### src/rtl/multicore_normalizer_pkg.sv
// Shared types and helpers for the multi-core row normalizer.
package norm_pkg;

    typedef enum logic [2:0] {
        StIdle,
        StCollect,
        StSum,
        StDiv,
        StOut
    } state_t;

    // Index width; a single-entry dimension still needs one bit of index.
    function automatic int unsigned idx_w(input int unsigned n);
        return (n > 1) ? $clog2(n) : 1;
    endfunction

    // Accumulator width for the sum of |psum| over every entry of every core.
    function automatic int unsigned sum_w(input int unsigned bw, input int unsigned ncore,
                                          input int unsigned col);
        return bw + $clog2(ncore * col);
    endfunction

    // Magnitude of a sign-extended psum; callers keep the low BW_PSUM bits, which hold
    // |most-negative| exactly as an unsigned value.
    function automatic logic [31:0] signed_abs(input logic signed [31:0] v);
        return v[31] ? $unsigned(-v) : $unsigned(v);
    endfunction

endpackage

### src/rtl/multicore_normalizer_if.sv
// Row-input and element-output handshake bundle for the normalizer.
interface multicore_normalizer_if #(
    parameter int unsigned NCORE   = 4,
    parameter int unsigned COL     = 8,
    parameter int unsigned BW_PSUM = 11,
    parameter int unsigned W_OUT   = 11
);
    import norm_pkg::*;

    localparam int unsigned CORE_W = idx_w(NCORE);
    localparam int unsigned COL_W  = idx_w(COL);

    logic [NCORE-1:0]             s_valid;
    logic [NCORE-1:0]             s_ready;
    logic [NCORE*COL*BW_PSUM-1:0] psum;
    logic signed [W_OUT-1:0]      out_data;
    logic [CORE_W-1:0]            out_core;
    logic [COL_W-1:0]             out_col;
    logic                         out_valid;
    logic                         out_ready;
    logic                         busy;

    // Producer/consumer side (core array and downstream buffer).
    modport master (
        output s_valid, psum, out_ready,
        input  s_ready, out_data, out_core, out_col, out_valid, busy
    );

    // Normalizer side.
    modport slave (
        input  s_valid, psum, out_ready,
        output s_ready, out_data, out_core, out_col, out_valid, busy
    );

endinterface

### src/rtl/multicore_normalizer_seq_divider.sv
// Restoring divider producing FRAC+1 quotient bits, MSB first, one bit per cycle.
// Assumes quotient < 2^(FRAC+1), i.e. dividend >> (FRAC+1) < divisor.
module seq_divider #(
    parameter int unsigned SUM_W = 16,
    parameter int unsigned FRAC  = 8
) (
    input  logic                  clk,
    input  logic                  reset,
    input  logic                  start,
    input  logic [SUM_W+FRAC-1:0] dividend,
    input  logic [SUM_W-1:0]      divisor,
    output logic [FRAC:0]         quotient,
    output logic                  done
);
    localparam int unsigned Q_W   = FRAC + 1;
    localparam int unsigned CNT_W = $clog2(Q_W + 1);

    logic [SUM_W-1:0] rem_q, rem_d;
    logic [FRAC:0]    low_q, low_d;
    logic [FRAC:0]    quot_q, quot_d;
    logic [CNT_W-1:0] cnt_q, cnt_d;
    logic             run_q, run_d;
    logic             done_q, done_d;
    logic [SUM_W:0]   trial;

    // One shift-compare-subtract step per cycle; remainder stays below divisor.
    always_comb begin
        trial  = {rem_q, low_q[FRAC]};
        rem_d  = rem_q;
        low_d  = low_q;
        quot_d = quot_q;
        cnt_d  = cnt_q;
        run_d  = run_q;
        done_d = 1'b0;
        if (start) begin
            // Upper dividend bits can only contribute zero quotient bits; preload them.
            rem_d  = SUM_W'(dividend >> Q_W);
            low_d  = dividend[FRAC:0];
            quot_d = '0;
            cnt_d  = CNT_W'(Q_W);
            run_d  = 1'b1;
        end else if (run_q) begin
            if (trial >= {1'b0, divisor}) begin
                rem_d  = SUM_W'(trial - {1'b0, divisor});
                quot_d = (quot_q << 1) | Q_W'(1);
            end else begin
                rem_d  = SUM_W'(trial);
                quot_d = quot_q << 1;
            end
            low_d = low_q << 1;
            cnt_d = cnt_q - 1'b1;
            if (cnt_q == CNT_W'(1)) begin
                run_d  = 1'b0;
                done_d = 1'b1;
            end
        end
    end

    // Divider state registers.
    always_ff @(posedge clk or negedge reset) begin
        if (!reset) begin
            rem_q  <= '0;
            low_q  <= '0;
            quot_q <= '0;
            cnt_q  <= '0;
            run_q  <= 1'b0;
            done_q <= 1'b0;
        end else begin
            rem_q  <= rem_d;
            low_q  <= low_d;
            quot_q <= quot_d;
            cnt_q  <= cnt_d;
            run_q  <= run_d;
            done_q <= done_d;
        end
    end

    assign quotient = quot_q;
    assign done     = done_q;

endmodule

### src/rtl/multicore_normalizer.sv
// Collects one psum row per core, sums |psum| globally, then streams each entry out as
// the signed ratio psum*2^FRAC/sum, core-major and column-minor.
module multicore_normalizer
    import norm_pkg::*;
#(
    parameter int unsigned NCORE   = 4,
    parameter int unsigned COL     = 8,
    parameter int unsigned BW_PSUM = 11,
    parameter int unsigned FRAC    = 8,
    parameter int unsigned W_OUT   = 11
) (
    input logic                   clk,
    input logic                   reset,
    multicore_normalizer_if.slave bus
);
    localparam int unsigned SUM_W  = sum_w(BW_PSUM, NCORE, COL);
    localparam int unsigned CORE_W = idx_w(NCORE);
    localparam int unsigned COL_W  = idx_w(COL);

    if (W_OUT < FRAC + 2) begin : g_bad_w_out
        $error("multicore_normalizer: W_OUT must be >= FRAC+2");
    end

    state_t                     state_q, state_d;
    logic [NCORE-1:0]           got_q, got_d;
    logic signed [BW_PSUM-1:0]  rows_q [NCORE][COL];
    logic [CORE_W-1:0]          cidx_q, cidx_d;
    logic [SUM_W-1:0]           sum_q, sum_d;
    logic [CORE_W-1:0]          e_core_q, e_core_d;
    logic [COL_W-1:0]           e_col_q, e_col_d;
    logic                       div_run_q, div_run_d;
    logic signed [W_OUT-1:0]    out_data_q, out_data_d;
    logic [CORE_W-1:0]          out_core_q, out_core_d;
    logic [COL_W-1:0]           out_col_q, out_col_d;
    logic                       busy_q;

    logic [SUM_W-1:0]           row_abs_sum;
    logic signed [BW_PSUM-1:0]  cur_p;
    logic [BW_PSUM-1:0]         cur_mag;
    logic                       div_start;
    logic                       div_done;
    logic [FRAC:0]              div_quot;
    logic signed [W_OUT-1:0]    q_ext;
    logic signed [W_OUT-1:0]    div_result;
    logic                       last_elem;

    // Sum of |psum| for the core currently being accumulated.
    always_comb begin
        row_abs_sum = '0;
        for (int k = 0; k < COL; k++) begin
            row_abs_sum = row_abs_sum
                + SUM_W'(BW_PSUM'(signed_abs(32'(rows_q[cidx_q][k]))));
        end
    end

    // Current element operands and the signed result built from the divider magnitude.
    always_comb begin
        cur_p      = rows_q[e_core_q][e_col_q];
        cur_mag    = BW_PSUM'(signed_abs(32'(cur_p)));
        q_ext      = $signed(W_OUT'(div_quot));
        div_result = cur_p[BW_PSUM-1] ? -q_ext : q_ext;
        last_elem  = (e_core_q == CORE_W'(NCORE - 1)) && (e_col_q == COL_W'(COL - 1));
    end

    seq_divider #(
        .SUM_W (SUM_W),
        .FRAC  (FRAC)
    ) u_div (
        .clk      (clk),
        .reset    (reset),
        .start    (div_start),
        .dividend ((SUM_W + FRAC)'(cur_mag) << FRAC),
        .divisor  (sum_q),
        .quotient (div_quot),
        .done     (div_done)
    );

    // FSM next-state, bookkeeping and output-register loads.
    always_comb begin
        state_d    = state_q;
        got_d      = got_q;
        cidx_d     = cidx_q;
        sum_d      = sum_q;
        e_core_d   = e_core_q;
        e_col_d    = e_col_q;
        div_run_d  = div_run_q;
        div_start  = 1'b0;
        out_data_d = out_data_q;
        out_core_d = out_core_q;
        out_col_d  = out_col_q;
        unique case (state_q)
            StIdle: state_d = StCollect;
            StCollect: begin
                got_d = got_q | (bus.s_valid & ~got_q);
                // Registered got: the last row's handshake cycle never overlaps SUM.
                if (&got_q) begin
                    state_d = StSum;
                    cidx_d  = '0;
                    sum_d   = '0;
                end
            end
            StSum: begin
                sum_d = sum_q + row_abs_sum;
                if (cidx_q == CORE_W'(NCORE - 1)) begin
                    state_d   = StDiv;
                    e_core_d  = '0;
                    e_col_d   = '0;
                    div_run_d = 1'b0;
                end else begin
                    cidx_d = cidx_q + 1'b1;
                end
            end
            StDiv: begin
                if (!div_run_q) begin
                    if (sum_q == '0) begin
                        // All-zero row set: every ratio is zero, skip the divider.
                        out_data_d = '0;
                        out_core_d = e_core_q;
                        out_col_d  = e_col_q;
                        state_d    = StOut;
                    end else begin
                        div_start = 1'b1;
                        div_run_d = 1'b1;
                    end
                end else if (div_done) begin
                    out_data_d = div_result;
                    out_core_d = e_core_q;
                    out_col_d  = e_col_q;
                    div_run_d  = 1'b0;
                    state_d    = StOut;
                end
            end
            StOut: begin
                if (bus.out_ready) begin
                    if (last_elem) begin
                        got_d   = '0;
                        state_d = StCollect;
                    end else begin
                        state_d = StDiv;
                        if (e_col_q == COL_W'(COL - 1)) begin
                            e_col_d  = '0;
                            e_core_d = e_core_q + 1'b1;
                        end else begin
                            e_col_d = e_col_q + 1'b1;
                        end
                    end
                end
            end
            default: state_d = StIdle;
        endcase
    end

    // Control and output registers.
    always_ff @(posedge clk or negedge reset) begin
        if (!reset) begin
            state_q    <= StIdle;
            got_q      <= '0;
            cidx_q     <= '0;
            sum_q      <= '0;
            e_core_q   <= '0;
            e_col_q    <= '0;
            div_run_q  <= 1'b0;
            out_data_q <= '0;
            out_core_q <= '0;
            out_col_q  <= '0;
            busy_q     <= 1'b0;
        end else begin
            state_q    <= state_d;
            got_q      <= got_d;
            cidx_q     <= cidx_d;
            sum_q      <= sum_d;
            e_core_q   <= e_core_d;
            e_col_q    <= e_col_d;
            div_run_q  <= div_run_d;
            out_data_q <= out_data_d;
            out_core_q <= out_core_d;
            out_col_q  <= out_col_d;
            // Registered so busy reads 0 through reset and the IDLE cycle.
            busy_q     <= (state_d != StCollect);
        end
    end

    // Row buffers: latch each core's row on its handshake.
    always_ff @(posedge clk or negedge reset) begin
        if (!reset) begin
            for (int c = 0; c < NCORE; c++) begin
                for (int k = 0; k < COL; k++) begin
                    rows_q[c][k] <= '0;
                end
            end
        end else if (state_q == StCollect) begin
            for (int c = 0; c < NCORE; c++) begin
                if (bus.s_valid[c] && !got_q[c]) begin
                    for (int k = 0; k < COL; k++) begin
                        rows_q[c][k] <= bus.psum[(c*COL+k)*BW_PSUM +: BW_PSUM];
                    end
                end
            end
        end
    end

    assign bus.s_ready   = (state_q == StCollect) ? ~got_q : '0;
    assign bus.out_valid = (state_q == StOut);
    assign bus.out_data  = out_data_q;
    assign bus.out_core  = out_core_q;
    assign bus.out_col   = out_col_q;
    assign bus.busy      = busy_q;

endmodule
### src/flat_wrapper.sv
// flat-port wrapper written by rule: the top's interface ports become plain ports
module multicore_normalizer_flat import norm_pkg::*;
#(
    parameter int unsigned NCORE   = 4,
    parameter int unsigned COL     = 8,
    parameter int unsigned BW_PSUM = 11,
    parameter int unsigned FRAC    = 8,
    parameter int unsigned W_OUT   = 11
)
  (clk, reset, bus_s_valid, bus_psum, bus_out_ready, bus_s_ready, bus_out_data, bus_out_core, bus_out_col, bus_out_valid, bus_busy);
  multicore_normalizer_if #(.NCORE(NCORE), .COL(COL), .BW_PSUM(BW_PSUM), .W_OUT(W_OUT)) bus_i ();
  input logic clk;
  input logic reset;
  input wire logic [$bits(bus_i.s_valid)-1:0] bus_s_valid;
  input wire logic [$bits(bus_i.psum)-1:0] bus_psum;
  input wire logic [$bits(bus_i.out_ready)-1:0] bus_out_ready;
  output wire logic [$bits(bus_i.s_ready)-1:0] bus_s_ready;
  output wire logic [$bits(bus_i.out_data)-1:0] bus_out_data;
  output wire logic [$bits(bus_i.out_core)-1:0] bus_out_core;
  output wire logic [$bits(bus_i.out_col)-1:0] bus_out_col;
  output wire logic [$bits(bus_i.out_valid)-1:0] bus_out_valid;
  output wire logic [$bits(bus_i.busy)-1:0] bus_busy;
  assign bus_i.s_valid = bus_s_valid;
  assign bus_i.psum = bus_psum;
  assign bus_i.out_ready = bus_out_ready;
  assign bus_s_ready = bus_i.s_ready;
  assign bus_out_data = bus_i.out_data;
  assign bus_out_core = bus_i.out_core;
  assign bus_out_col = bus_i.out_col;
  assign bus_out_valid = bus_i.out_valid;
  assign bus_busy = bus_i.busy;
  multicore_normalizer #(.NCORE(NCORE), .COL(COL), .BW_PSUM(BW_PSUM), .FRAC(FRAC), .W_OUT(W_OUT)) u_core (.clk(clk), .reset(reset), .bus(bus_i));
endmodule
### config.mk
export PLATFORM = ihp-sg13g2
export DESIGN_NAME = multicore_normalizer_flat
export DESIGN_NICKNAME = d
export VERILOG_FILES = /design/src/rtl/multicore_normalizer_pkg.sv /design/src/rtl/multicore_normalizer_if.sv /design/src/rtl/multicore_normalizer_seq_divider.sv /design/src/rtl/multicore_normalizer.sv /design/src/flat_wrapper.sv
export SDC_FILE = /design/constraint.sdc
export NUM_CORES = 1
export LEC_CHECK = 0
export BUFFER_PORTS_ARGS = -buffer_cell sg13g2_buf_1
export CAP_MARGIN = 5
export CORE_MARGIN = 22
export CORE_UTILIZATION = 55
export DETAILED_ROUTE_END_ITERATION = 8
export PLACE_DENSITY = 0.77
export SKIP_CTS_REPAIR_TIMING = 1
export SLEW_MARGIN = 20
export SYNTH_ARGS = -nofsm -noshare
export SYNTH_HDL_FRONTEND = slang
export SYNTH_HIERARCHICAL = 1
export SYNTH_SLANG_ARGS = --single-unit
### constraint.sdc
create_clock -name clk -period 5.51 [get_ports clk]
set_clock_uncertainty 0.1 [all_clocks]
set_input_delay 1.102 -clock clk [delete_from_list [all_inputs] [get_ports clk]]
set_output_delay 1.102 -clock clk [all_outputs]
set_load 0.005 [all_outputs]
### ihp-sg13g2_excerpts/config.mk
# Some lines of ihp-sg13g2/config.mk
# The design's config.mk overrides what is set with ?=.
export DONT_USE_CELLS += \
sg13g2_lgcp_1 \
sg13g2_sighold \
sg13g2_slgcp_1 \
sg13g2_dfrbp_2
export MIN_ROUTING_LAYER    ?= Metal2
export MAX_ROUTING_LAYER    ?= Metal5
### ihp-sg13g2_excerpts/tech.lef
# Some lines of ihp-sg13g2/lef/sg13g2_tech.lef
LAYER Metal2
  TYPE ROUTING ;
  DIRECTION VERTICAL ;
  PITCH 0.48 ;
  WIDTH 0.20 ;
END Metal2
LAYER Metal3
  TYPE ROUTING ;
  DIRECTION HORIZONTAL ;
  PITCH 0.42 ;
  WIDTH 0.20 ;
END Metal3
LAYER Metal4
  TYPE ROUTING ;
  DIRECTION VERTICAL ;
  PITCH 0.48 ;
  WIDTH 0.20 ;
END Metal4
LAYER Metal5
  TYPE ROUTING ;
  DIRECTION HORIZONTAL ;
  PITCH 0.42 ;
  WIDTH 0.20 ;
END Metal5
# Some lines of ihp-sg13g2/lef/sg13g2_stdcell.lef
SITE CoreSite
  CLASS CORE ;
  SIZE 0.48 BY 3.78 ;
END CoreSite
### ihp-sg13g2_excerpts/setRC.tcl
# Some lines of ihp-sg13g2/setRC.tcl
# Resistance in kohm and capacitance in pF, per um of wire. Final timing uses extracted values instead.
set_layer_rc -layer Metal2 -resistance 2.53519E-03 -capacitance 1.69121E-04
set_layer_rc -layer Metal3 -resistance 1.54329E-03 -capacitance 1.82832E-04
set_layer_rc -layer Metal4 -resistance 6.31424E-04 -capacitance 1.66454E-04
set_layer_rc -layer Metal5 -resistance 6.84051E-04 -capacitance 8.57431E-05
set_wire_rc -signal -resistance 2.07259E-03 -capacitance 1.73072E-04
set_wire_rc -clock -resistance 2.48603E-03 -capacitance 1.44812E-04
### ihp-sg13g2_excerpts/cells.lib
/* Parts of the Liberty data used for synthesis and timing (excerpt, values as in the source). It
   holds, for a selection of cell families, the type with the most total area after synthesis (run
   1). Some cells of the worst setup path after synthesis (run 1) are included. Some of that path's
   arcs have their delay table, with only the index points near the path's slews and loads. Where
   several tables fit an arc's edges, the slowest sets its delay; tables that set no delay on this
   path are left out. Other cells, attributes and tables are omitted. */
/* ihp-sg13g2/lib/sg13g2_stdcell_typ_1p20V_25C.lib */
library (sg13g2_stdcell_typ_1p20V_25C) {
  delay_model : table_lookup;
  capacitive_load_unit (1,pf);
  leakage_power_unit : "1pW";
  time_unit : "1ns";
  voltage_unit : "1V";
  input_threshold_pct_fall : 50;
  input_threshold_pct_rise : 50;
  nom_temperature : 25;
  nom_voltage : 1.2;
  output_threshold_pct_fall : 50;
  output_threshold_pct_rise : 50;
  slew_lower_threshold_pct_fall : 20;
  slew_lower_threshold_pct_rise : 20;
  slew_upper_threshold_pct_fall : 80;
  slew_upper_threshold_pct_rise : 80;
  operating_conditions (sg13g2_stdcell_typ_1p20V_25C) {
    process : 1;
    temperature : 25;
    voltage : 1.2;
  }
  lu_table_template (TIMING_DELAY_7x7ds1) {
    variable_1 : input_net_transition;
    variable_2 : total_output_net_capacitance;
  }
  cell (sg13g2_a221oi_1) {
    area : 14.5152;
    pin (Y) {
      direction : "output";
      function : "!((A1*A2)+(B1*B2)+C1)";
      max_capacitance : 0.3;
      timing () {
        related_pin : "A2";
        timing_sense : negative_unate;
        timing_type : combinational;
        when : "(A1 * B1 * !B2 * !C1)";
        cell_rise (TIMING_DELAY_7x7ds1) {
          index_1 ("0.0186, 0.0966");
          index_2 ("0.001, 0.0234, 0.039");
          values ( \
            "0.118621, 0.318279, 0.455509", \
            "0.148888, 0.349803, 0.48724" \
          );
        }
      }
    }
    pin (A1) {
      direction : "input";
      capacitance : 0.00296655;
    }
    pin (A2) {
      direction : "input";
      capacitance : 0.00300247;
    }
    pin (B1) {
      direction : "input";
      capacitance : 0.00292453;
    }
    pin (B2) {
      direction : "input";
      capacitance : 0.00302059;
    }
    pin (C1) {
      direction : "input";
      capacitance : 0.0028559;
    }
  }
  cell (sg13g2_buf_8) {
    area : 23.5872;
    pin (X) {
      direction : "output";
      function : "A";
      max_capacitance : 2.4;
      timing () {
        related_pin : "A";
        timing_sense : positive_unate;
        timing_type : combinational;
        cell_rise (TIMING_DELAY_7x7ds1) {
          index_1 ("0.0186, 0.0966, 0.174");
          index_2 ("0.001, 0.1872");
          values ( \
            "0.0558704, 0.128711", \
            "0.0936785, 0.167695", \
            "0.118276, 0.194256" \
          );
        }
      }
    }
    pin (A) {
      direction : "input";
      capacitance : 0.00856578;
    }
  }
  cell (sg13g2_dfrbpq_1) {
    area : 48.9888;
    cell_leakage_power : 510.516;
    pin (Q) {
      direction : "output";
      function : "IQ";
      max_capacitance : 0.3;
    }
    pin (CLK) {
      direction : "input";
      capacitance : 0.00276968;
    }
    pin (D) {
      direction : "input";
      capacitance : 0.00141962;
    }
    pin (RESET_B) {
      direction : "input";
      capacitance : 0.00508666;
    }
    ff (IQ,IQN) {
      clear : "RESET_B'";
      clocked_on : "CLK";
      next_state : "D";
    }
  }
  cell (sg13g2_mux4_1) {
    area : 38.1024;
    cell_leakage_power : 464.975;
    pin (X) {
      direction : "output";
      function : "(A0*(!S0*!S1))+(A1*(S0*!S1))+(A2*(!S0*S1))+(A3*(S0*S1))";
      max_capacitance : 0.3;
      timing () {
        related_pin : "S0";
        timing_sense : negative_unate;
        timing_type : combinational;
        when : "(A2 * !A3 * S1)";
        cell_fall (TIMING_DELAY_7x7ds1) {
          index_1 ("0.0186, 0.0966, 0.174");
          index_2 ("0.001, 0.0234, 0.039");
          values ( \
            "0.194835, 0.275779, 0.316005", \
            "0.234428, 0.315231, 0.355565", \
            "0.259685, 0.3404, 0.380296" \
          );
        }
      }
    }
    pin (A0) {
      direction : "input";
      capacitance : 0.0027824;
    }
    pin (A1) {
      direction : "input";
      capacitance : 0.00275974;
    }
    pin (A2) {
      direction : "input";
      capacitance : 0.00278105;
    }
    pin (A3) {
      direction : "input";
      capacitance : 0.00284281;
    }
    pin (S0) {
      direction : "input";
      capacitance : 0.00824878;
    }
    pin (S1) {
      direction : "input";
      capacitance : 0.00501805;
    }
  }
  cell (sg13g2_nand4_1) {
    area : 10.8864;
    pin (Y) {
      direction : "output";
      function : "!(A*B*C*D)";
      max_capacitance : 0.3;
      timing () {
        related_pin : "C";
        timing_sense : negative_unate;
        timing_type : combinational;
        cell_fall (TIMING_DELAY_7x7ds1) {
          index_1 ("0.0186, 0.0966, 0.174");
          index_2 ("0.001, 0.0234, 0.039");
          values ( \
            "0.0791897, 0.257114, 0.379621", \
            "0.10484, 0.287102, 0.410026", \
            "0.122763, 0.31317, 0.436788" \
          );
        }
      }
    }
    pin (A) {
      direction : "input";
      capacitance : 0.00287103;
    }
    pin (B) {
      direction : "input";
      capacitance : 0.00301034;
    }
    pin (C) {
      direction : "input";
      capacitance : 0.00302907;
    }
    pin (D) {
      direction : "input";
      capacitance : 0.00299934;
    }
  }
  cell (sg13g2_nor4_1) {
    area : 10.8864;
    pin (Y) {
      direction : "output";
      function : "!(A+B+C+D)";
      max_capacitance : 0.3;
      timing () {
        related_pin : "D";
        timing_sense : negative_unate;
        timing_type : combinational;
        cell_rise (TIMING_DELAY_7x7ds1) {
          index_1 ("0.0186, 0.0966");
          index_2 ("0.001, 0.0234");
          values ( \
            "0.0712824, 0.340684", \
            "0.0957404, 0.36616" \
          );
        }
      }
    }
    pin (A) {
      direction : "input";
      capacitance : 0.00298675;
    }
    pin (B) {
      direction : "input";
      capacitance : 0.003003;
    }
    pin (C) {
      direction : "input";
      capacitance : 0.00297233;
    }
    pin (D) {
      direction : "input";
      capacitance : 0.00283259;
    }
  }
  cell (sg13g2_o21ai_1) {
    area : 9.072;
    cell_leakage_power : 126.64;
    pin (Y) {
      direction : "output";
      function : "!((A1+A2)*B1)";
      max_capacitance : 0.3;
      timing () {
        related_pin : "A1";
        timing_sense : negative_unate;
        timing_type : combinational;
        cell_fall (TIMING_DELAY_7x7ds1) {
          index_1 ("0.0186, 0.0966, 0.174");
          index_2 ("0.001, 0.0234");
          values ( \
            "0.0463427, 0.141384", \
            "0.0732122, 0.176555", \
            "0.089886, 0.206298" \
          );
        }
      }
    }
    pin (A1) {
      direction : "input";
      capacitance : 0.00337155;
    }
    pin (A2) {
      direction : "input";
      capacitance : 0.0033406;
    }
    pin (B1) {
      direction : "input";
      capacitance : 0.00320963;
    }
  }
  cell (sg13g2_xnor2_1) {
    area : 14.5152;
    cell_leakage_power : 194.767;
    pin (Y) {
      direction : "output";
      function : "!(A^B)";
      max_capacitance : 0.3;
      timing () {
        related_pin : "B";
        timing_sense : non_unate;
        timing_type : combinational;
        cell_rise (TIMING_DELAY_7x7ds1) {
          index_1 ("0.0186, 0.0966");
          index_2 ("0.001, 0.0234");
          values ( \
            "0.04714, 0.18021", \
            "0.0754391, 0.216223" \
          );
        }
      }
    }
    pin (A) {
      direction : "input";
      capacitance : 0.00562179;
    }
    pin (B) {
      direction : "input";
      capacitance : 0.00508831;
    }
  }
}
* Use of the excerpt's cells after synthesis (run 1)
** Cells by type
- dfrbpq_1 :: number 439, area 21506.1 µm²
- mux4_1 :: number 202, area 7696.7 µm²
- xnor2_1 :: number 175, area 2540.2 µm²
- o21ai_1 :: number 176, area 1596.7 µm²
- a221oi_1 :: number 20, area 290.3 µm²
- buf_8 :: number 12, area 283.0 µm²
- nand4_1 :: number 22, area 239.5 µm²
- nor4_1 :: number 15, area 163.3 µm²
- types not in the excerpt (33) :: number 1603, area 18281.1 µm²
- all cells :: number 2664, area 52596.8 µm²

* Worst setup path after synthesis (run 1), arc by arc
No wires, ideal clock.
** Launch
- Kind :: register to register
- Launch clock arrival :: 0.0000 ns
** Arcs
- dfrbpq_1 :: pins CLK -> Q, edge in and out rise -> rise, input transition 0.0000 ns, output load 0.0173 pF, cell delay 0.1948 ns, arrival at the output 0.1948 ns
- buf_16 :: pins A -> X, edge in and out rise -> rise, input transition 0.0798 ns, output load 0.0642 pF, cell delay 0.0982 ns, arrival at the output 0.2930 ns
- buf_16 :: pins A -> X, edge in and out rise -> rise, input transition 0.0324 ns, output load 0.1058 pF, cell delay 0.0834 ns, arrival at the output 0.3765 ns
- buf_16 :: pins A -> X, edge in and out rise -> rise, input transition 0.0405 ns, output load 0.0972 pF, cell delay 0.0857 ns, arrival at the output 0.4621 ns
- buf_8 :: pins A -> X, edge in and out rise -> rise, input transition 0.0387 ns, output load 0.1058 pF, cell delay 0.1068 ns, arrival at the output 0.5689 ns
- mux4_1 :: pins S0 -> X, edge in and out rise -> fall, input transition 0.0656 ns, output load 0.0106 pF, cell delay 0.2535 ns, arrival at the output 0.8224 ns
- nor4_1 :: pins D -> Y, edge in and out fall -> rise, input transition 0.0618 ns, output load 0.0027 pF, cell delay 0.1049 ns, arrival at the output 0.9273 ns
- buf_2 :: pins A -> X, edge in and out rise -> rise, input transition 0.1119 ns, output load 0.0274 pF, cell delay 0.1395 ns, arrival at the output 1.0668 ns
- mux4_1 :: pins S0 -> X, edge in and out rise -> fall, input transition 0.0686 ns, output load 0.0058 pF, cell delay 0.2376 ns, arrival at the output 1.3044 ns
- nor3_2 :: pins A -> Y, edge in and out fall -> rise, input transition 0.0472 ns, output load 0.0051 pF, cell delay 0.0974 ns, arrival at the output 1.4019 ns
- xnor2_1 :: pins B -> Y, edge in and out rise -> rise, input transition 0.0720 ns, output load 0.0146 pF, cell delay 0.1503 ns, arrival at the output 1.5522 ns
- nor2_1 :: pins A -> Y, edge in and out rise -> fall, input transition 0.1528 ns, output load 0.0032 pF, cell delay 0.0707 ns, arrival at the output 1.6228 ns
- (+6 left out)
- nand3_1 :: pins C -> Y, edge in and out rise -> fall, input transition 0.1782 ns, output load 0.0027 pF, cell delay 0.1121 ns, arrival at the output 2.4961 ns
- a21o_1 :: pins A1 -> X, edge in and out fall -> fall, input transition 0.0618 ns, output load 0.0054 pF, cell delay 0.1211 ns, arrival at the output 2.6172 ns
- and4_1 :: pins B -> X, edge in and out fall -> fall, input transition 0.0347 ns, output load 0.0026 pF, cell delay 0.0808 ns, arrival at the output 2.6980 ns
- or4_1 :: pins A -> X, edge in and out fall -> fall, input transition 0.0240 ns, output load 0.0084 pF, cell delay 0.2170 ns, arrival at the output 2.9150 ns
- buf_8 :: pins A -> X, edge in and out fall -> fall, input transition 0.0594 ns, output load 0.0318 pF, cell delay 0.0934 ns, arrival at the output 3.0084 ns
- o21ai_1 :: pins A1 -> Y, edge in and out fall -> rise, input transition 0.0287 ns, output load 0.0031 pF, cell delay 0.0856 ns, arrival at the output 3.0939 ns
- nand4_1 :: pins C -> Y, edge in and out rise -> fall, input transition 0.0712 ns, output load 0.0030 pF, cell delay 0.1123 ns, arrival at the output 3.2062 ns
- a221oi_1 :: pins A2 -> Y, edge in and out fall -> rise, input transition 0.0785 ns, output load 0.0084 pF, cell delay 0.2082 ns, arrival at the output 3.4144 ns
- o21ai_1 :: pins B1 -> Y, edge in and out rise -> fall, input transition 0.1751 ns, output load 0.0031 pF, cell delay 0.0754 ns, arrival at the output 3.4898 ns
- o21ai_1 :: pins B1 -> Y, edge in and out fall -> rise, input transition 0.0578 ns, output load 0.0108 pF, cell delay 0.0765 ns, arrival at the output 3.5663 ns
- and3_1 :: pins C -> X, edge in and out rise -> rise, input transition 0.1468 ns, output load 0.0035 pF, cell delay 0.1540 ns, arrival at the output 3.7202 ns
- o21ai_1 :: pins A1 -> Y, edge in and out rise -> fall, input transition 0.0357 ns, output load 0.0014 pF, cell delay 0.0541 ns, arrival at the output 3.7743 ns
** At the end point
- Data arrival time :: 3.7743 ns
- Required time :: 5.2883 ns
- Path slack :: 1.5140 ns

==> results of run 1 <==
## cell families (layout without fill, tap and decap cells)
family / count (synthesis) / in the layout / share of synthesized area
XOR/XNOR: 247 / 247 / 0.0682
multiplexers: 580 / 580 / 0.277
flip-flops: 439 / 439 / 0.409
AO/OA/AOI/OAI: 382 / 382 / 0.0717
buffers and inverters: 329 / 763 / 0.0569
other: 1 / 13 / 0.000138
AND/OR/NAND/NOR: 686 / 686 / 0.117
## layout make-up
class                      count  area (um2)
fill                        4392       37000
multi-input combinational   1895       28100
sequential                   439       21500
timing repair buffer         632        4640
clock buffer                  65        2950
inverter                      65         356
tie                           13        94.3
clock inverter                 1        5.44
## worst paths after layout
kind | start | end | slack (ps) | depth (start not counted)
setup / recovery | u_core/cidx_q[0] | u_core/sum_q[15] | 440 | 24
hold / removal | u_core/bus.out_data[1] | u_core/bus.out_data[1] | 180 | 2
setup reg to reg | u_core/cidx_q[0] | u_core/sum_q[15] | 440 | 24
hold reg to reg | u_core/bus.out_data[1] | u_core/bus.out_data[1] | 180 | 2
max in group asynchronous | reset | u_core/rows_q[76] | 2880 | 7
min in group asynchronous | reset | u_core/rows_q[291] | 1170 | 2
## cell usage in the layout, fill, tap and decap left out, types with 27 or more instances in the layout
cell type,count
a21o_1,39
a21oi_1,123
and2_1,44
buf_1,619
buf_16,65
dfrbpq_1,439
inv_1,65
mux2_1,378
mux4_1,202
nand2_1,174
nand2b_1,63
nand3_1,54
nor2_1,114
nor2b_1,44
nor3_1,41
o21ai_1,176
or3_1,27
xnor2_1,175
xor2_1,72
## stage by stage
step | instance area [um2] | util | setup slack, ps | cells | hold slack, ps
2_1_floorplan | 52700 | - | 1510 | 2676 | 170
3_3_place_gp | 54700 | 0.578 | 674 | 3044 | 174
3_5_place_dp | 54700 | 0.578 | 514 | 3044 | 179
4_1_cts | 57600 | 0.609 | 474 | 3110 | 185
5_1_grt | 57600 | 0.609 | 46.3 | 3110 | 195
6_report | 57600 | 0.609 | 443 | 3110 | 183
## routing by layer
layer | vias up | wire length [um]
Metal2 | 11122 | 61600
Metal3 | 940 | 61800
Metal1 | 10994 | -
Metal4 | 7 | 6590
Metal5 | - | 75
## sequential cells by signal, indices dropped and copies added (netlist names), 4 cells and up
register,cells
u_core/rows_q,352
u_core/sum_q,16
u_core/u_div/rem_q,16
u_core/bus.out_data,10
u_core/u_div/low_q,9
u_core/u_div/quotient,9
u_core/got_q,4
u_core/u_div/cnt_q,4
## tightest hold or removal path, delay by kind of cell (launching register included)
| family | cells | cell delay [ps] |
|---|---|---|
| AO/OA/AOI/OAI | 1 | 40 |
| flip-flops | 1 | 180 |
| AND/OR/NAND/NOR | 1 | 40 |
==> flow_summary.yaml, run 1 <==
min_path:
  hold_class: "flop to flop"
route:
  viasPerCell: 7.42
  wl_um: 130000
  ant_nets: 0
  firstDrtPassIters: 5
  post_drt_wl_per_cell_um: 41.8
  drc: 0
  num_vias: 23063
  first_iter_violations: 1718
synth:
  synthFlopType: "dfrbpq_1"
  yosysMostFrequentCell: "dfrbpq_1"
  netlist_area_um2: 52600
  synth_top_area_share: 0.409
  syn_inst: 2664
  synth.distinct_cells: 41
  synth.avg_cell_area_um2: 19.7
  synth_area_leaders: "dfrbpq_1, mux4_1, mux2_1"
  ys_seq_area_frac: 0.409
  yosysTopAreaCell: "dfrbpq_1"
  yosys_warnings: 5
  synthTopCellsByCount: "dfrbpq_1, mux2_1, mux4_1"
  ys_ff_latch: 439
global_routing:
  grt_use_total: 0.131
  busiest_layer: "Metal2"
  grt_max_degree: 9
  use_metal2: 0.303
  grt_pass1_vias: 23405
  overflow: 0
  grt_util_metal3: 0.224
  antenna_found_initial: 0
  use_metal4: 0.00592
  grt_pass1_wl_um: 188000
timing:
  period_share: 0.920
  clock.fmax_ghz: 0.197
  period_minus_slack_ps: 5070
  setup_viol: 0
  finalMaxSlewViolations: 0
  finalSetupTns_ps: 0
  slew_headroom: 0.752
  hold_viol: 0
  tightest_slew_ps: 622
  drv_fanout: 0
  grt_setup_unrepaired: "no"
clock_network:
  cts_tree: "built"
  clk_pin_slew_ps: 20
  cts_made_buffers: 64
  cts-root-buf: "buf_16"
  cts.sinks: 439
  clk_latency_ps: 300
  cts.path.max_buffers: 3
  cts-htree-levels: 3
worst_setup_path:
  cp_max_fo: 8
  cp-end-kind: "flop"
  critPathLaunchType: "flop"
  worstPathCellList: "buf_4 -> mux4_1 -> nor4_1 -> mux4_1 -> nor3_2 -> xnor2_1 -> xnor2_1 -> xnor2_1 -> nor2_1 -> o21ai_1 -> xnor2_1 -> xnor2_1 -> nand3_1 -> a21o_1 -> and4_1 -> or4_1 -> buf_1 -> o21ai_1 -> nand4_1 -> a221oi_1 -> o21ai_1 -> o21ai_1 -> and3_1 -> o21ai_1"
  required_ps: 5590
  arrival_ps: 5140
  cp_num_buf_inv: 2
  crit_type: "flop to flop"
  cpMaxStageDelayCell: "nor4_1"
  critical_path.top_delay_family: "simple AND/OR/NAND/NOR gates"
  critPathMaxStageDelay_ps: 560
status:
  status: "completed"
cells_and_area:
  antenna_cells: 0
  finalNetCount: 3469
  syn2layout_area_growth_pct: 9.59
  drive_gt1_frac: 0.0302
placement:
  dp_hpwl_um: 108000
  place_congestion: 0.662
  numPortBuffers: 380
floorplan:
  floorplan.initialDensity: 0.556
  rows: 81
  taps: 0
  die-width_um: 353
  core_um2: 94600
  io_pins: 381
  die-area_um2: 125000
  fp.dieH_um: 353
run:
  drv_cap: 0
Power of run 1 is not shown: default switching activity piles up to over one toggle a cycle in this logic, so the estimate is an artifact.
==> run 2: changes to the inputs <==
--- a/config.mk
+++ b/config.mk
@@ -8,9 +8,9 @@
 export BUFFER_PORTS_ARGS = -buffer_cell sg13g2_buf_1
 export CAP_MARGIN = 5
 export CORE_MARGIN = 22
-export CORE_UTILIZATION = 55
+export CORE_UTILIZATION = 50
 export DETAILED_ROUTE_END_ITERATION = 8
-export PLACE_DENSITY = 0.77
+export PLACE_DENSITY = 0.71
 export SKIP_CTS_REPAIR_TIMING = 1
 export SLEW_MARGIN = 20
 export SYNTH_ARGS = -nofsm -noshare
==> constraint.sdc (replaced) <==
create_clock -name clk -period 5.51 [get_ports clk]
set_clock_uncertainty 0.1 [all_clocks]
set_input_delay 1.102 -clock clk [delete_from_list [all_inputs] [get_ports clk]]
set_output_delay 1.102 -clock clk [all_outputs]
set_load 0.01 [all_outputs]
==> run 2 against run 1 <==
Compared with the run above: cell count about the same; non-clock buffer count decreased by 3; hold slack improved by 2.3 ps; critical path depth increased by 3; via count decreased by 1.7%; sequential share of layout area about the same; first-iteration DRC count decreased by 12%; flip-flop and latch count unchanged; die area increased by 8.7%; global-route usage decreased by 1.2 points; register-to-register slack improved by 40 ps; largest cell class unchanged.
==> flow_summary.yaml, run 2 (synthesized netlist as in run 1, its figures left out) <==
placement:
  numPortBuffers: 380
  dp_hpwl_um: 105000
  place_congestion: 0.624
floorplan:
  core_um2: 104000
  fp.dieH_um: 368
  floorplan.initialDensity: 0.505
  io_pins: 381
  taps: 0
  rows: 85
  die-area_um2: 136000
  die-width_um: 368
worst_setup_path:
  arrival_ps: 5090
  reg2reg_depth: 27
  required_ps: 5580
  critPathLaunchType: "flop"
  cp_max_fo: 8
  critical_path.top_delay_family: "simple AND/OR/NAND/NOR gates"
  cpMaxStageDelayCell: "dfrbpq_1"
  critPathMaxStageDelay_ps: 270
  crit_type: "flop to flop"
  cp-end-kind: "flop"
  cp_num_buf_inv: 6
  cp_common_cell: "buf_1"
  r2r-start: "u_core/cidx_q[1]"
  rrSetupSlack_ps: 480
  timing.rr.end: "u_core/sum_q[15]"
clock_network:
  cts-htree-levels: 3
  cts_made_buffers: 64
  cts_tree: "built"
  cts-root-buf: "buf_16"
  cts.path.max_buffers: 3
  clk_latency_ps: 320
  cts.sinks: 439
  clk_pin_slew_ps: 30
cells_and_area:
  final_cell_mix: "buf_1, dfrbpq_1, mux2_1"
  multi_input_area_um2: 28100
  finalNetCount: 3466
  regArea_um2: 21500
  layout_commonest_cell: "buf_1"
  antenna_cells: 0
  syn2layout_area_growth_pct: 9.56
  largest_register_ffs: 352
  reg.largest.list: "u_core/rows_q x352, u_core/sum_q x16, u_core/u_div/rem_q x16"
  top_register: "u_core/rows_q"
  drive_gt1_frac: 0.0315
  nFillCells: 5317
timing:
  finalMaxSlewViolations: 0
  period_share: 0.912
  grt_setup_unrepaired: "no"
  period_minus_slack_ps: 5030
  clock.fmax_ghz: 0.199
  tightest_slew_ps: 498
  finalSetupTns_ps: 0
  drv_fanout: 0
  setup_viol: 0
  hold_viol: 0
  slew_headroom: 0.802
run:
  drv_cap: 0
global_routing:
  antenna_found_initial: 3
  grt_max_degree: 9
  grt_use_total: 0.119
  overflow: 0
  grt_pass1_vias: 22988
  grt_pass1_wl_um: 185000
min_path:
  worstHoldEndpoint: "u_core/bus.out_data[8]"
  hp-start: "u_core/bus.out_data[8]"
  whs_path_depth: 2
  hold_class: "flop to flop"
route:
  num_vias: 22662
  ant_nets: 0
  post_drt_wl_per_cell_um: 40.9
  firstDrtPassIters: 5
  drc: 0
  viasPerCell: 7.29
  first_iter_violations: 1508
  wl_um: 127000
status:
  status: "completed"
-- run 2: cell types whose count changed in the layout (fill, tap and decap cells not counted), sizes merged --
cell,before,now
buf,697,694
-- run 2: how the worst max path moves through the flow --
stage / end / depth (start not counted) / from
floorplan: u_core/sum_q[15] / 29 / u_core/cidx_q[0]
global placement: u_core/sum_q[15] / 27 / u_core/cidx_q[1]
detailed placement: u_core/sum_q[15] / 27 / u_core/cidx_q[1]
CTS: u_core/sum_q[15] / 27 / u_core/cidx_q[1]
global route: u_core/sum_q[15] / 27 / u_core/cidx_q[1]
finish: u_core/sum_q[15] / 27 / u_core/cidx_q[1]
-- run 2: area by class of cell --
type	instances	area share
sequential	439	0.373
multi-input combinational	1895	0.487
clock buffer	65	0.0512
clock inverter	1	0.0000945
timing repair buffer	629	0.0803
tie	13	0.00164
inverter	65	0.00617
-- run 2: per-layer routing --
layer   GRT usage  wire, um  vias to the layer above
Metal5          0       150                        -
Metal3      0.183     54600                      803
Metal1          -         -                    10986
Metal4    0.00580      6330                       21
Metal2      0.300     66100                    10852
-- run 2: worst min-delay path, cell delays in order (launching register included) --
cell and delay (ps):
dfrbpq_1 170, nand2_1 30, o21ai_1 40
-- run 2: stage by stage --
| stage | util | hold slack (ps) | instances | worst slack [ps] | area [um2] |
|---|---|---|---|---|---|
| finish | 0.554 | 186 | 3107 | 484 | 57600 |
| global route | 0.554 | 201 | 3107 | 66.7 | 57600 |
| CTS | 0.554 | 186 | 3107 | 535 | 57600 |
| detailed placement | 0.525 | 180 | 3041 | 549 | 54700 |
| global placement | 0.525 | 175 | 3041 | 745 | 54700 |
| floorplan | - | 173 | 2676 | 1510 | 52700 |
Power of run 2 is left out for the same reason.
==> run 3: changes to the inputs <==
==> constraint.sdc (replaced) <==
create_clock -name clk -period 5.6 [get_ports clk]
set_clock_uncertainty 0.1 [all_clocks]
set_input_delay 1.12 -clock clk [delete_from_list [all_inputs] [get_ports clk]]
set_output_delay 1.12 -clock clk [all_outputs]
set_load 0.01 [all_outputs]
==> run 3 against run 2 <==
Compared with the run above: routed wire length increased by 0.92%; via count increased by 1.3%; cell count about the same; utilization about the same; die area unchanged; critical endpoint unchanged; sequential share of layout area about the same; largest cell class unchanged.
==> flow_summary.yaml, run 3 (synthesized netlist as in run 1, its figures left out) <==
cells_and_area:
  finalNetCount: 3463
  reg.largest.list: "u_core/rows_q x352, u_core/sum_q x16, u_core/u_div/rem_q x16"
  largest_register_ffs: 352
  syn2layout_area_growth_pct: 9.48
  layout_commonest_cell: "buf_1"
  drive_gt1_frac: 0.0300
  antenna_cells: 0
  final_cell_mix: "buf_1, dfrbpq_1, mux2_1"
  top_register: "u_core/rows_q"
clock_network:
  cts_tree: "built"
  clk_pin_slew_ps: 30
  cts-root-buf: "buf_16"
  cts_made_buffers: 64
  clk_latency_ps: 300
  cts.path.max_buffers: 3
  cts.sinks: 439
  cts-htree-levels: 3
timing:
  grt_setup_unrepaired: "no"
  finalSetupTns_ps: 0
  slew_headroom: 0.785
  period_share: 0.906
  drv_fanout: 0
  tightest_slew_ps: 539
  setup_viol: 0
  period_minus_slack_ps: 5070
  finalMaxSlewViolations: 0
  clock.fmax_ghz: 0.197
  hold_viol: 0
min_path:
  whs_path_depth: 2
  hold_class: "flop to flop"
  worstHoldEndpoint: "u_core/bus.out_core[0]"
  hp-start: "u_core/bus.out_core[0]"
route:
  wl_metal2_um: 66900
  drc: 0
  ant_nets: 0
  first_iter_violations: 1492
  firstDrtPassIters: 5
  post_drt_wl_per_cell_um: 41.3
  viasPerCell: 7.39
  num_vias: 22951
  wl_metal3_um: 55400
  metal4WireLength_um: 5690
  wl_um: 128000
floorplan:
  taps: 0
  die-area_um2: 136000
  fp.dieH_um: 368
  rows: 85
  io_pins: 381
  core_um2: 104000
  floorplan.initialDensity: 0.505
  die-width_um: 368
worst_setup_path:
  critPathLaunchType: "flop"
  required_ps: 5680
  crit_type: "flop to flop"
  critPathMaxStageDelay_ps: 410
  worstPathCellList: "buf_1 -> mux4_1 -> or4_1 -> o21ai_1 -> xor2_1 -> xor2_1 -> xnor2_1 -> or3_1 -> a21oi_1 -> o21ai_1 -> nand2_1 -> a221oi_1 -> and2_1 -> a221oi_1 -> and4_1 -> or4_1 -> buf_1 -> o21ai_1 -> nand4_1 -> a221oi_1 -> o21ai_1 -> o21ai_1 -> and3_1 -> o21ai_1"
  arrival_ps: 5150
  cp_common_cell: "o21ai_1"
  rrSetupSlack_ps: 530
  reg2reg_depth: 24
  critical_path.top_delay_family: "simple AND/OR/NAND/NOR gates"
  cp_num_buf_inv: 2
  cp_max_fo: 8
  r2r-start: "u_core/cidx_q[0]"
  timing.rr.end: "u_core/sum_q[15]"
  cpMaxStageDelayCell: "mux4_1"
  cp-end-kind: "flop"
status:
  status: "completed"
global_routing:
  grt_max_degree: 9
  grt_use_total: 0.120
  antenna_found_initial: 2
  overflow: 0
  grt_pass1_wl_um: 186000
  grt_pass1_vias: 22920
run:
  drv_cap: 0
placement:
  place_congestion: 0.623
  dp_hpwl_um: 107000
  numPortBuffers: 380
-- run 3: metrics by stage --
stage | util | worst slack (ps) | area (um2) | hold slack [ps] | cells
after floorplan | - | 1600 | 52700 | 173 | 2676
after global placement | 0.525 | 762 | 54600 | 174 | 3038
after detailed placement | 0.525 | 585 | 54600 | 176 | 3038
after CTS | 0.553 | 554 | 57600 | 183 | 3104
after global routing | 0.553 | 205 | 57600 | 193 | 3104
final | 0.553 | 526 | 57600 | 181 | 3104
-- run 3: how the worst max path moves through the flow --
stage,startpoint,to,depth (start not counted)
final,u_core/cidx_q[0],u_core/sum_q[15],24
after floorplan,u_core/cidx_q[0],u_core/sum_q[15],29
after detailed placement,u_core/cidx_q[0],u_core/sum_q[15],24
after global placement,u_core/cidx_q[0],u_core/sum_q[15],24
after CTS,u_core/cidx_q[0],u_core/sum_q[15],24
after global routing,u_core/cidx_q[0],u_core/sum_q[15],24
-- run 3: layout make-up --
class,instances,area (um2)
fillers,5323,46500
multi-input cells,1895,28100
flip-flops and latches,439,21500
repair buffers,626,4580
clock buffers,65,2950
inverters,65,356
tie cells,13,94.3
clock inverters,1,5.44
-- run 3: worst min-delay path: cells and delay by family, from the launching register on --
| kind | cells | cell delay [ps] |
|---|---|---|
| simple gates | 1 | 40 |
| flops | 1 | 170 |
| compound gates | 1 | 40 |
-- run 3: routing by layer --
layer   up-vias  share of wire  GRT usage
Metal1    11000              -          -
Metal2    11088           0.52      0.302
Metal3      844           0.43      0.184
Metal4       19          0.044    0.00323
Metal5        -         0.0027   0.000748
Power of run 3 is left out for the same reason.
